===== config.mk =====
export PLATFORM = asap7
export DESIGN_NAME = rv32i_fetch_unit_flat
export DESIGN_NICKNAME = d
export VERILOG_FILES = /design/src/rtl/rv32i_fetch_unit_if.sv /design/src/rtl/rv32i_fetch_unit.sv /design/src/flat_wrapper.sv
export SDC_FILE = /design/constraint.sdc
export NUM_CORES = 1
export LEC_CHECK = 0
export ABC_AREA = 1
export BUFFER_PORTS_ARGS = -buffer_cell BUFx2_ASAP7_75t_R
export CORE_MARGIN = 1
export CORE_UTILIZATION = 45
export CORNER = BC
export CTS_CLUSTER_SIZE = 40
export DETAILED_ROUTE_END_ITERATION = 8
export PLACE_DENSITY_LB_ADDON = 0.05
export SLEW_MARGIN = 20
export SYNTH_ARGS = -nofsm -noshare
export SYNTH_HDL_FRONTEND = slang
export SYNTH_SLANG_ARGS = --single-unit

===== constraint.sdc =====
# times in ps, capacitances in fF
create_clock -name clk -period 260 [get_ports clk]
set_clock_uncertainty 15 [all_clocks]
set_input_delay 13 -clock clk [delete_from_list [all_inputs] [get_ports clk]]
set_output_delay 13 -clock clk [all_outputs]
set_load 0.5 [all_outputs]

===== src/rtl/rv32i_fetch_unit_if.sv =====
// Fetch unit bundle: instruction-memory request/response, redirect, and the
// instruction stream handed to decode.
interface rv32i_fetch_unit_if #(
  parameter int XLEN = 32
);
  // Every *_valid/*_ready pair transfers on a rising edge where both are high.
  // A source holds its payload stable while valid is high and ready is low.
  // imem_rsp and redirect have no ready: the fetch unit always takes them.
  logic            imem_req_valid;
  logic            imem_req_ready;
  logic [XLEN-1:0] imem_req_addr;
  logic            imem_rsp_valid;
  logic [31:0]     imem_rsp_data;
  logic            redirect_valid;
  logic [XLEN-1:0] redirect_pc;
  logic            if_valid;
  logic            if_ready;
  logic [31:0]     if_instr;
  logic [XLEN-1:0] if_pc;

  modport master (
    output imem_req_valid, imem_req_addr, if_valid, if_instr, if_pc,
    input  imem_req_ready, imem_rsp_valid, imem_rsp_data,
           redirect_valid, redirect_pc, if_ready
  );

  modport slave (
    input  imem_req_valid, imem_req_addr, if_valid, if_instr, if_pc,
    output imem_req_ready, imem_rsp_valid, imem_rsp_data,
           redirect_valid, redirect_pc, if_ready
  );
endinterface


===== src/rtl/rv32i_fetch_unit.sv =====
// RV32I instruction fetch: sequential PC generation, credit-limited memory
// requests, in-order instruction buffer, redirect flush with stale-drop count.
module rv32i_fetch_unit #(
  parameter int              XLEN      = 32,
  parameter logic [XLEN-1:0] RESET_PC  = '0,
  parameter int              BUF_DEPTH = 2
) (
  input  logic               clk,
  input  logic               rst,
  rv32i_fetch_unit_if.master bus
);
  localparam int              PTR_W     = (BUF_DEPTH > 1) ? $clog2(BUF_DEPTH) : 1;
  localparam int              CNT_W     = $clog2(BUF_DEPTH) + 1;
  localparam logic [XLEN-1:0] PC_STEP   = XLEN'(4);
  localparam logic [CNT_W:0]  DEPTH_LIM = (CNT_W + 1)'(BUF_DEPTH);
  localparam logic [CNT_W-1:0] CNT_ONE  = CNT_W'(1);
  localparam logic [PTR_W-1:0] PTR_ONE  = PTR_W'(1);

  logic [XLEN-1:0]  fetch_pc;
  logic [XLEN-1:0]  rsp_pc;
  logic [CNT_W-1:0] outstanding;
  logic [CNT_W-1:0] drop_cnt;
  logic [CNT_W-1:0] count;
  logic [PTR_W-1:0] head;
  logic [PTR_W-1:0] tail;
  logic [31:0]      instr_mem [BUF_DEPTH];
  logic [XLEN-1:0]  pc_mem    [BUF_DEPTH];

  logic [CNT_W:0]   occupancy;
  logic [XLEN-1:0]  redirect_target;
  logic             req_fire;
  logic             rsp_counted;
  logic             rsp_drop;
  logic             push;
  logic             pop;
  logic             unused_pc_lsbs;

  assign redirect_target = {bus.redirect_pc[XLEN-1:2], 2'b00};
  assign unused_pc_lsbs  = ^bus.redirect_pc[1:0];

  // The slot freed by this cycle's pop is reusable now, which keeps one
  // instruction per cycle flowing with only two buffer entries.
  assign pop       = bus.if_valid && bus.if_ready && !bus.redirect_valid;
  assign occupancy = {1'b0, count} - {{CNT_W{1'b0}}, pop} + {1'b0, outstanding};

  assign bus.imem_req_valid = !rst && !bus.redirect_valid && (occupancy < DEPTH_LIM);
  assign bus.imem_req_addr  = fetch_pc;
  assign req_fire           = bus.imem_req_valid && bus.imem_req_ready;

  assign rsp_counted = bus.imem_rsp_valid && (outstanding != '0);
  assign rsp_drop    = bus.redirect_valid || (drop_cnt != '0);
  assign push        = bus.imem_rsp_valid && !rst && !rsp_drop;

  assign bus.if_valid = !rst && (count != '0);
  assign bus.if_instr = bus.if_valid ? instr_mem[head] : 32'h0;
  assign bus.if_pc    = bus.if_valid ? pc_mem[head] : '0;

  always_ff @(posedge clk) begin
    if (rst) begin
      fetch_pc    <= RESET_PC;
      rsp_pc      <= RESET_PC;
      outstanding <= '0;
      drop_cnt    <= '0;
      count       <= '0;
      head        <= '0;
      tail        <= '0;
    end else begin
      case ({req_fire, rsp_counted})
        2'b10:   outstanding <= outstanding + CNT_ONE;
        2'b01:   outstanding <= outstanding - CNT_ONE;
        default: outstanding <= outstanding;
      endcase

      if (bus.redirect_valid) begin
        // Everything still in flight belongs to the old path; the response
        // landing this cycle is already being discarded, so it is not counted.
        fetch_pc <= redirect_target;
        rsp_pc   <= redirect_target;
        drop_cnt <= outstanding - CNT_W'(rsp_counted);
        count    <= '0;
        head     <= '0;
        tail     <= '0;
      end else begin
        if (req_fire) fetch_pc <= fetch_pc + PC_STEP;
        if (bus.imem_rsp_valid && (drop_cnt != '0)) drop_cnt <= drop_cnt - CNT_ONE;
        if (push) begin
          tail   <= tail + PTR_ONE;
          rsp_pc <= rsp_pc + PC_STEP;
        end
        if (pop) head <= head + PTR_ONE;
        case ({push, pop})
          2'b10:   count <= count + CNT_ONE;
          2'b01:   count <= count - CNT_ONE;
          default: count <= count;
        endcase
      end
    end
  end

  // Responses return in request order, so the tag is the running rsp_pc.
  always_ff @(posedge clk) begin
    if (push) begin
      instr_mem[tail] <= bus.imem_rsp_data;
      pc_mem[tail]    <= rsp_pc;
    end
  end
endmodule


===== src/flat_wrapper.sv =====
// flat-port wrapper written by rule: the top's interface ports become plain ports
module rv32i_fetch_unit_flat 
#(
  parameter int              XLEN      = 32,
  parameter logic [XLEN-1:0] RESET_PC  = '0,
  parameter int              BUF_DEPTH = 2
)
  (clk, rst, bus_imem_req_valid, bus_imem_req_addr, bus_if_valid, bus_if_instr, bus_if_pc, bus_imem_req_ready, bus_imem_rsp_valid, bus_imem_rsp_data, bus_redirect_valid, bus_redirect_pc, bus_if_ready);
  rv32i_fetch_unit_if #(.XLEN(XLEN)) bus_i ();
  input  logic clk;
  input  logic rst;
  output wire logic [$bits(bus_i.imem_req_valid)-1:0] bus_imem_req_valid;
  output wire logic [$bits(bus_i.imem_req_addr)-1:0] bus_imem_req_addr;
  output wire logic [$bits(bus_i.if_valid)-1:0] bus_if_valid;
  output wire logic [$bits(bus_i.if_instr)-1:0] bus_if_instr;
  output wire logic [$bits(bus_i.if_pc)-1:0] bus_if_pc;
  input wire logic [$bits(bus_i.imem_req_ready)-1:0] bus_imem_req_ready;
  input wire logic [$bits(bus_i.imem_rsp_valid)-1:0] bus_imem_rsp_valid;
  input wire logic [$bits(bus_i.imem_rsp_data)-1:0] bus_imem_rsp_data;
  input wire logic [$bits(bus_i.redirect_valid)-1:0] bus_redirect_valid;
  input wire logic [$bits(bus_i.redirect_pc)-1:0] bus_redirect_pc;
  input wire logic [$bits(bus_i.if_ready)-1:0] bus_if_ready;
  assign bus_imem_req_valid = bus_i.imem_req_valid;
  assign bus_imem_req_addr = bus_i.imem_req_addr;
  assign bus_if_valid = bus_i.if_valid;
  assign bus_if_instr = bus_i.if_instr;
  assign bus_if_pc = bus_i.if_pc;
  assign bus_i.imem_req_ready = bus_imem_req_ready;
  assign bus_i.imem_rsp_valid = bus_imem_rsp_valid;
  assign bus_i.imem_rsp_data = bus_imem_rsp_data;
  assign bus_i.redirect_valid = bus_redirect_valid;
  assign bus_i.redirect_pc = bus_redirect_pc;
  assign bus_i.if_ready = bus_if_ready;
  rv32i_fetch_unit #(.XLEN(XLEN), .RESET_PC(RESET_PC), .BUF_DEPTH(BUF_DEPTH)) u_core (.clk(clk), .rst(rst), .bus(bus_i));
endmodule

# Yosys cells after proc, flatten, opt, wreduce, memory -nomap -nowiden
# Memory sizes are Yosys's and may differ from the RTL's. A register that Yosys moved wholly into a read port is not among the register bits.
# Cells that the tools add are included.
[word_totals] register_bits=72 ramBits=128 input_bits=70 output_inout_bits=98 wordCells=67 mem_count=2
[op_classes] add_sub_neg=12 magnitude_cmp=1 n_eq_ne=4 mux=16 n_reduce_logical=23
[memory_table] memory="u_core.instr_mem" words=2 width=32 read_ports=1 rd_clocked_by_memory_dff=1 write_ports=1 line="rv32i_fetch_unit.sv:26" source="logic [31:0] instr_mem [BUF_DEPTH];"
[memory_table] memory="u_core.pc_mem" words=2 width=32 read_ports=1 rd_clocked_by_memory_dff=1 write_ports=1 line="rv32i_fetch_unit.sv:27" source="logic [XLEN-1:0] pc_mem [BUF_DEPTH];"
[op_table] op="32-bit two-way mux" count=6
[op_table] op="32-bit by 3-bit adder with 32-bit output, second input constant" count=2
[op_table] op="2-bit nonzero test" count=8
[op_table] op="1-bit logical AND" count=10
[op_table] op="2-bit case mux with 2 select lines" count=2
[op_table] op="1-bit two-way mux" count=6
[op_table] op="2-bit by 1-bit subtractor with 2-bit output, second input constant" count=3
[op_table] op="2-bit by 1-bit adder with 2-bit output, second input constant" count=2
[op_table] op="2-bit by 1-bit equality test with 1-bit output, second input constant" count=2
[op_table] op="2-bit equality test, second input constant" count=2
[op_table] op="2-bit two-way mux" count=2
[op_table] op="3-bit by 2-bit adder with 3-bit output" count=1
[op_table] op="1-bit logical NOT" count=3
[op_table] op="3-bit by 2-bit less-than comparator with 1-bit output, second input constant" count=1
[op_table] op="2-bit by 1-bit subtractor with 3-bit output" count=1
[op_table] op="1-bit adder, second input constant" count=2
[op_table] op="2-bit OR reduction" count=1
[op_table] op="2-bit by 1-bit subtractor with 2-bit output" count=1
[op_table] op="1-bit logical OR" count=1

# Logic depth before layout (Yosys ltp)
# Gate-level depths: netlist of run 1.
[depth] depth_word=11 ltp_mapped=13 mapped_depth_nobuf=11

# Worst setup path before layout of run 1
# OpenSTA, ideal clock, no wires.
[synth_path] kind="reg-to-reg" startpoint="register u_core.fetch_pc[3], in the netlist u_core.bus.imem_req_addr[3]" endpoint="register u_core.fetch_pc[25], in the netlist u_core.bus.imem_req_addr[25]" setup_time_ps=13.8 arrival_ps=220.2 t_required_ps=231.2 path_slack_ps=11.0 path_stages_with_launch=10 n_path_buf=0 synth_period_minus_slack_ps=249.0 cell_sequence="DFFHQNx1 NOR3x1 NAND2x2 NOR3x2 NAND3x2 NOR2x1 NAND2x1 XOR2x2 NAND2x2 OAI21x1"
[synth_via] elab_chain_len=3
[synth_lines] element="start, declared" line="rv32i_fetch_unit.sv:19" source="logic [XLEN-1:0] fetch_pc;"
[synth_lines] element="start signal, assigned" line="rv32i_fetch_unit.sv:77" source="fetch_pc <= redirect_target;"
[synth_lines] element="start signal, assigned" line="rv32i_fetch_unit.sv:84" source="if (req_fire) fetch_pc <= fetch_pc + PC_STEP;"
[synth_lines] element="32-bit by 3-bit adder with 32-bit output" line="rv32i_fetch_unit.sv:84"
[synth_lines] element="32-bit two-way mux" line="rv32i_fetch_unit.sv:84"
[synth_lines] element="32-bit two-way mux" line="rv32i_fetch_unit.sv:74" source="if (bus.redirect_valid) begin"
# Every way passes these cells. The select of a mux whose other input is x is not followed.
# A chain may end at the register's enable or synchronous reset.

# Final worst setup path of run 1
[layout_path] startpoint="register u_core.count[1]" endpoint="output bus_if_instr[5]"
[layout_via] elab_chain_len=3
[layout_lines] element="start, declared" line="rv32i_fetch_unit.sv:23" source="logic [CNT_W-1:0] count;"
[layout_lines] element="start signal, assigned" line="rv32i_fetch_unit.sv:92" source="2'b10: count <= count + CNT_ONE;"
[layout_lines] element="start signal, assigned" line="rv32i_fetch_unit.sv:93" source="2'b01: count <= count - CNT_ONE;"
[layout_lines] element="start signal, assigned" line="rv32i_fetch_unit.sv:94" source="default: count <= count;"
[layout_lines] element="2-bit nonzero test" line="rv32i_fetch_unit.sv:54" source="assign bus.if_valid = !rst && (count != '0);"
[layout_lines] element="1-bit logical AND" line="rv32i_fetch_unit.sv:54"
[layout_lines] element="32-bit two-way mux" line="rv32i_fetch_unit.sv:55" source="assign bus.if_instr = bus.if_valid ? instr_mem[head] : 32'h0;"
[layout_lines] element="end, declared" line="flat_wrapper.sv:15" source="output wire logic [$bits(bus_i.if_instr)-1:0] bus_if_instr;"
# Every way passes these cells.

==> results of run 1 <==
-- sequential cells by signal, summed over array words and instances (netlist names), named ones only --
name                      count
u_core.bus.imem_req_addr     30
u_core.count                  2
u_core.drop_cnt               2
u_core.head                   1
u_core.instr_mem             64
u_core.outstanding            2
u_core.pc_mem                60
u_core.rsp_pc                30
u_core.tail                   1
-- layout make-up --
type                    count  area, sq um
fillers                  1940        141.4
multi-input cells         888        88.34
flip-flops and latches    193        56.31
repair buffers            552        44.18
inverters                 217        9.754
clock buffers              27        5.438
well taps                 138        4.024
clock inverters             4       0.3499
tie cells                   4       0.1750
repair inverters            1       0.1166
-- cell usage after synthesis, types with 2 or more instances --
master / count
AO32x1: 6
OA211x2: 7
NOR2x2: 3
OA21x2: 90
BUFx12f: 2
AND3x1: 51
NAND2x2: 3
BUFx2: 76
INVx1: 212
AND2x2: 42
INVx2: 3
AND5x1: 2
OR2x2: 2
OAI21x1: 32
NAND2x1: 202
AO21x1: 169
AOI21x1: 76
NAND3x1: 11
NAND3x2: 2
AND4x1: 6
NOR2x1: 151
BUFx3: 4
XOR2x2: 19
BUFx6f: 6
OR4x1: 6
NOR3x1: 3
DFFHQNx1: 193
-- critical path, stage by stage (launching register included) --
cell      delay, ps
DFFHQNx1         41
INVx1            10
BUFx3            16
OA21x2           20
BUFx6f           16
BUFx16f          15
BUFx3            20
NAND2x2           6
INVx1             6
BUFx3            12
-- worst min path at each step --
stage                                startpoint  cells past startpoint                                  to
after floorplan              bus_redirect_pc[8]                      1       u_core.rsp_pc[8]$_SDFFE_PP0P_
after global routing       bus_imem_rsp_data[0]                      7    u_core.instr_mem[0][0]$_DFFE_PP_
final                        bus_imem_req_ready                      8  u_core.outstanding[1]$_SDFFE_PP0P_
after detailed placement     bus_redirect_pc[8]                      2       u_core.rsp_pc[8]$_SDFFE_PP0P_
after CTS                 bus_imem_rsp_data[25]                      7   u_core.instr_mem[0][25]$_DFFE_PP_
after global placement       bus_redirect_pc[8]                      2       u_core.rsp_pc[8]$_SDFFE_PP0P_
-- power groups by stage --
stage / combinational, mW / clock (mW) / sequential, mW
after floorplan: 0.501 / 0 / 1.48
after global placement: 0.582 / 0 / 1.48
after detailed placement: 0.584 / 0 / 1.48
after CTS: 0.717 / 1.02 / 1.45
after global routing: 0.767 / 1.05 / 1.45
final: 0.731 / 1.01 / 1.45
-- timing repair --
item,in CTS,in global routing
endpoints found under the hold margin,133,0
gates cloned,4,2
endpoints found under the setup margin,62,76
pin swaps,27,33
hold buffers,303,0
setup buffers,13,22
resized for setup,46,52
-- cells by family after synthesis --
logic type,after synthesis,synth area share
other,1,0.0002740
buffers and inverters,306,0.1068
AOI/OAI and AO/OA,381,0.2394
DFF,193,0.3525
xor gates and xnor gates,20,0.02009
and+or+nand+nor,487,0.2809
-- metal layers --
layer	wire length, um	share of wire	vias to the layer above	track usage
M5	79	0.023	0	0.02240
M7	0	0	-	0
M6	0	0	0	0
M4	227	0.066	85	0.02293
M2	1520	0.44	6649	0.2319
M1	-	-	5335	-
M3	1605	0.47	500	0.1921
==> run summary, run 1 <==
Measured on the finished design, the core utilization comes to 0.5961. The smallest hold slack came out at 3.466 ps. The number of cells in the finished layout apart from fillers is 2024. The half-perimeter wire length of the detailed placement result is 2.299 mm. The cell type with the largest total area after synthesis is DFFHQNx1. The number of different library cells in the post-synthesis netlist is 36. Routability-driven placement finished with a final weighted congestion of 0.5425. After technology mapping, the gate count stands at 1388. The first-pass iteration count of the detailed router came out at 4. Entering global routing, the biggest net connects 46 pins. TritonCTS built the clock tree. The transition time at the pin with the least slew margin is 136.7 ps. The maximum fanout along the worst path is 9.

The run finished, with violations left. Setup repair after global routing could not meet its margin everywhere. Dividing the final minimum period by the clock period gives 1.018.

The netlist area before placement is 159.6 sq um. Of the total power, the share spent switching nets is 0.2660. The post-synthesis async set-or-reset flop share came out at 0. Of the total power, registers draw 0.454. The number of rows in the core area is 69. The core region is 350.1 sq um. The data arrival at the endpoint of the critical path came out at 237 ps. In this run the worst setup path terminates at bus_if_instr[5]. The min-delay analysis places its worst path in the category input port to flip-flop. The post-placement cell area is 173.5 sq um. The wire length per cell came out at 1.696 um.

The library cell used most frequently in the layout, excluding fill and tap cells, is BUFx2. The relative slew slack came out at 0.5728. The tree is rooted in a BUFx4. For the final routed database, the setup TNS stands at -36.22 ps.

Static timing analysis puts the maximum clock frequency at 3780 MHz. The area growth from synthesis to layout came out at 30.72%. Including well taps, the total number of placed cells is 1653. The source-to-sink clock delay at the later pin of the worst-skew pair is 65 ps. The DRC marker count from the first detailed-route iteration is 172. The critical path launch point type is a flip-flop. In this run the critical register-to-register path is captured at u_core.bus.imem_req_addr[29]$_SDFFE_PP0P_. The clock-pin slew reported for the worst setup and hold paths after clock tree synthesis came out at 14 ps. The layout cell share with drive strength beyond 1 came out at 0.4247. The source of the worst register-to-register timing path is u_core.count[1]$_SDFFE_PP0P_. The flop-to-flop setup slack is 7 ps.

The startpoint-to-endpoint class of the critical path is flip-flop to output pin. The first-pass GRT wire length came out at 5.523 mm. The endpoint kind of the worst setup timing path is an output pin. In this run the power density over the cells is 15280 nW/um^2.

The overall power consumption is 3.189 mW. The height of the die is 20.83 um. The number of buffers inserted during clock tree synthesis came out at 17. The clock drives 193 sinks. The count of final max-slew check failures was 0. Timing analysis after detailed placement gives a worst setup slack of 6.057 ps. The post-layout minimum cycle time is 264.6 ps. The setup slack after layout is -4.582 ps. The static leakage is 138.8 nW. The overall routing resource usage came out at 0.09655. The hold violation count in the final report is 0. The final reports fail on negative setup slack. The share of total power dissipated in the clock network is 0.317. The combinational cell fraction of total power is 0.229.

For the worst flop-to-flop path, the logic depth is 14. The initial core utilization came out at 0.4560. The number of nets with antenna violations after detailed routing is 0.

The number of global-route vias before repair came out at 11754. The internal power component came out at 2.341 mW. In the synthesized netlist the dominant register cell turns out to be DFFHQNx1. The horizontal die dimension is 20.83 um. The remaining global-route overflow is 0. The setup-violating endpoint count in the final report came out at 14. Sorting the synthesized cells by area gives the leading types as DFFHQNx1, NAND2x1, AO21x1. The fraction of the yosys area taken by sequential cells is 0.3525.

The total inserted antenna cells came out at 0. The number of vias per cell after detailed routing came out at 6.210. Of the post-synthesis cell area, the dominant cell type holds 0.3525. The net switching power came out at 848.4 uW.

The DRC violation count after routing is 0. The launching instance or port of the critical path is u_core.count[1]$_SDFFE_PP0P_. The floorplan step defined a die boundary enclosing 434.1 sq um.

The final layout contains 1944 nets. The warning count from the yosys run is 1. The number of vias after detailed routing came out at 12569. Leaving out fill and tap cells, the most frequent cells in the layout are BUFx2, INVx1, DFFHQNx1, AO21x1, NAND2x1. The total I/O pin count is 168.

After synthesis, the mean cell area works out to 0.1150 sq um. The deepest level of the CTS H-tree came out at 4. The number of buffers inserted by port buffering came out at 161. The worst voltage drop across the vdd grid came out at 5116 uV. The max-capacitance violation count came out at 0. In this run the deepest clock path goes through 2 buffers. The data required time of the worst path is 232 ps. The routed wire length is 3.432 mm. In this run, synthesis produced a sequential element count of 193. The final instance area came out at 208.7 sq um.
Power figures use the tool's default switching activity.
==> run 2: changes to the inputs <==
CELL_PAD_IN_SITES_DETAIL_PLACEMENT = 1   (was not set)
CELL_PAD_IN_SITES_GLOBAL_PLACEMENT = 2   (was not set)
CORE_UTILIZATION = 37   (was 45)
==> run 2 against run 1 <==
The flow still finishes with violations (negative setup slack). Count of clock-buffer cells in the layout grew 2. Non-clock buffer count increased by 54. Flip-flop and latch count unchanged. Routed wire length increased by 20%. Register-to-register slack got worse by 16 ps. Die area grew 19%. Critical path type is now flip-flop to flip-flop.
==> run summary, run 2 (synthesis results as in run 1) <==
The post-placement cell area is 174.9 sq um. The DRC violation count after routing is 0. The flip-flop count of the largest register, all copies and words added came out at 64. The max-capacitance violation count is 0.

The worst hold-check path type is input port to flip-flop. Setup repair after global routing could not meet its margin everywhere. The layout net count came out at 1997. In this run the standard cell core region covers 425.5 sq um. The count of final max-slew check failures was 0. The DRC marker count from the first detailed-route iteration came out at 132. The M2 wire length is 1.756 mm.

The count of buffers added on input and output ports is 161. The critical path is of the flip-flop to flip-flop type. Of the available clock period, the critical path in the final layout requires 1.038.

The total overflow left after global routing is 0. The source-to-sink clock delay at the later pin of the worst-skew pair is 70 ps. The congestion estimate from routability-driven global placement came to 0.5393. The detailed-routed wire length on M4 is 254 um. The worst setup path is launched from a flip-flop. STA classifies the critical path endpoint as a flip-flop. The transition time at the pin with the least slew margin came out at 145.1 ps. The largest registers in the layout are u_core.instr_mem: 64 flops, u_core.pc_mem: 60 flops. Once layout is complete, the utilization of the core stands at 0.5031. The number of buffers inserted during clock tree synthesis is 17. The die area is 518.5 sq um.

The library cells used most frequently in the layout, excluding fill and tap cells, are BUFx2, INVx1, DFFHQNx1, AO21x1, NAND2x1. The total I/O pin count is 168. The hold violation count in the final report is 0. From bottom edge to top edge, the die measures 22.77 um. The relative slew slack came out at 0.5466.

The setup slack after layout is -9.768 ps. Of the cells placed in the final design, the portion with a size suffix greater than 1 is 0.4464. The number of global-route vias before repair came to 12864. The first-pass GRT wire length came out at 6.419 mm. The pin count of the biggest net entering global routing came out at 45. The clock passes through at most 2 buffers. The maximum achievable frequency came out at 3707 MHz. Summed over all nets, wire length on M3 after detailed routing comes to 2.024 mm. The first-pass iteration count of the detailed router is 3. The final reports fail on negative setup slack.

The deepest level of the CTS H-tree came out at 4. The flow ran to the end, but the final reports show violations. The data arrival at the endpoint of the critical path came out at 306 ps. The number of rows in the core area came out at 76.

The number of vias per cell after detailed routing is 6.170. The clock-pin slew reported for the worst setup and hold paths after clock tree synthesis came out at 15 ps. The total inserted antenna cells came out at 0. The wire length per cell came out at 1.975 um. The die is 22.77 um wide.

The post-layout minimum cycle time is 269.8 ps. STA puts the critical path data required time at 296 ps. The setup-violating endpoint count in the final report came out at 64. The overall power consumption came out at 3.296 mW.

The startpoint identified for the worst hold timing path is bus_imem_rsp_data[30]. The routed wire length came out at 4.132 mm. TritonCTS built the clock tree. The worst voltage drop across the vdd grid came out at 6269 uV. For this configuration, the core starts out at a cell density of 0.3752. The number of nets with antenna violations after detailed routing came out at 0.

The power density over cell area is 15400 nW/um^2. Of all nets on the critical path, the largest fanout is 5. The overall routing resource usage came out at 0.09825. The number of vias after detailed routing came out at 12907. The area growth from synthesis to layout is 34.10%. Once layout is done, the placed cells without fillers occupy 214.1 sq um. The worst register-to-register path begins at u_core.count[1]$_SDFFE_PP0P_. The number of sinks driven by the clock tree came out at 193. Tracing the worst setup path back leads to its startpoint at u_core.count[1]$_SDFFE_PP0P_. The analysis attributes to cell leakage a power of 143.3 nW. The half-perimeter wire length of the detailed placement result came out at 2.721 mm.

u_core.instr_mem holds more flip-flops than any other register. The cell sitting at the root of the clock tree is a BUFx4. The library cell used most frequently in the layout, excluding fill and tap cells, is BUFx2.
run 2: cell types whose count changed in the layout (fill, tap and decap cells not counted), moves of 2 or more:
cell | before | now
BUFx6f | 21 | 25
BUFx2 | 444 | 501
INVx1 | 206 | 198
INVx6 | 2 | 0
NAND2x2 | 37 | 41
NAND2x1 | 168 | 164
BUFx12f | 5 | 7
INVx2 | 9 | 17
BUFx3 | 83 | 74
run 2: what timing repair did:
item                                   4_1_cts  5_1_grt
setup buffers                               17        3
setup endpoints to repair                   64       88
endpoints found under the hold margin      133       14
gates resized for setup                     27       74
hold buffers                               345       12
cloned                                       5        3
pin swaps                                    8       32
run 2: cell type report:
| cell class | instances | area [sq um] |
|---|---|---|
| fill | 3148 | 211.4 |
| multi-input combinational | 888 | 88.52 |
| sequential | 193 | 56.31 |
| timing repair buffer | 606 | 48.45 |
| inverter | 217 | 9.856 |
| clock buffer | 29 | 6.109 |
| tap | 152 | 4.432 |
| clock inverter | 3 | 0.2187 |
| tie | 4 | 0.1750 |
run 2: critical path: stages, from the launching register on:
cell and delay [ps]:
DFFHQNx1 40, INVx1 10, BUFx3 15, OAI21x1 15
NOR3x1 17, NAND2x1 16, OAI21x1 11, NAND2x1 13
NOR2x2 12, BUFx6f 14, AOI21x1 25, BUFx6f 23
AOI21x1 10, OAI21x1 9
run 2: path summary, 6_finish.rpt:
check                                                   end  slack (ps)  cells after the start
setup / recovery  u_core.bus.imem_req_addr[30]$_SDFFE_PP0P_         -10                     13
hold / removal            u_core.instr_mem[0][30]$_DFFE_PP_           4                      7
setup reg to reg  u_core.bus.imem_req_addr[30]$_SDFFE_PP0P_         -10                     13
hold reg to reg              u_core.pc_mem[0][30]$_DFFE_PP_          30                      2
run 2: per-layer routing:
metal / up-vias / GRT usage / part of all wire
M1: 5442 / - / -
M7: - / 0 / 0
M5: 0 / 0.02343 / 0.023
M6: 0 / 0 / 0
M3: 440 / 0.2040 / 0.49
M4: 96 / 0.02794 / 0.061
M2: 6929 / 0.2212 / 0.42
run 2: stage by stage:
stage,hold slack [ps],setup slack (ps),cells,TNS (ps)
2_1_floorplan,0.2977,10.98,1391,0
3_3_place_gp,15.67,14.48,1675,0
3_5_place_dp,15.50,11.16,1675,0
4_1_cts,0.02660,-3.329,2074,-31.56
5_1_grt,0.05259,-18.50,2092,-1099
6_report,4.341,-9.768,2092,-246.4
run 2: power by group:
part           total, mW  internal (mW)  switching, mW
Sequential          1.45           1.35         0.0931
Combinational      0.752          0.414          0.338
Clock               1.10          0.664          0.433
Total               3.30           2.43          0.864
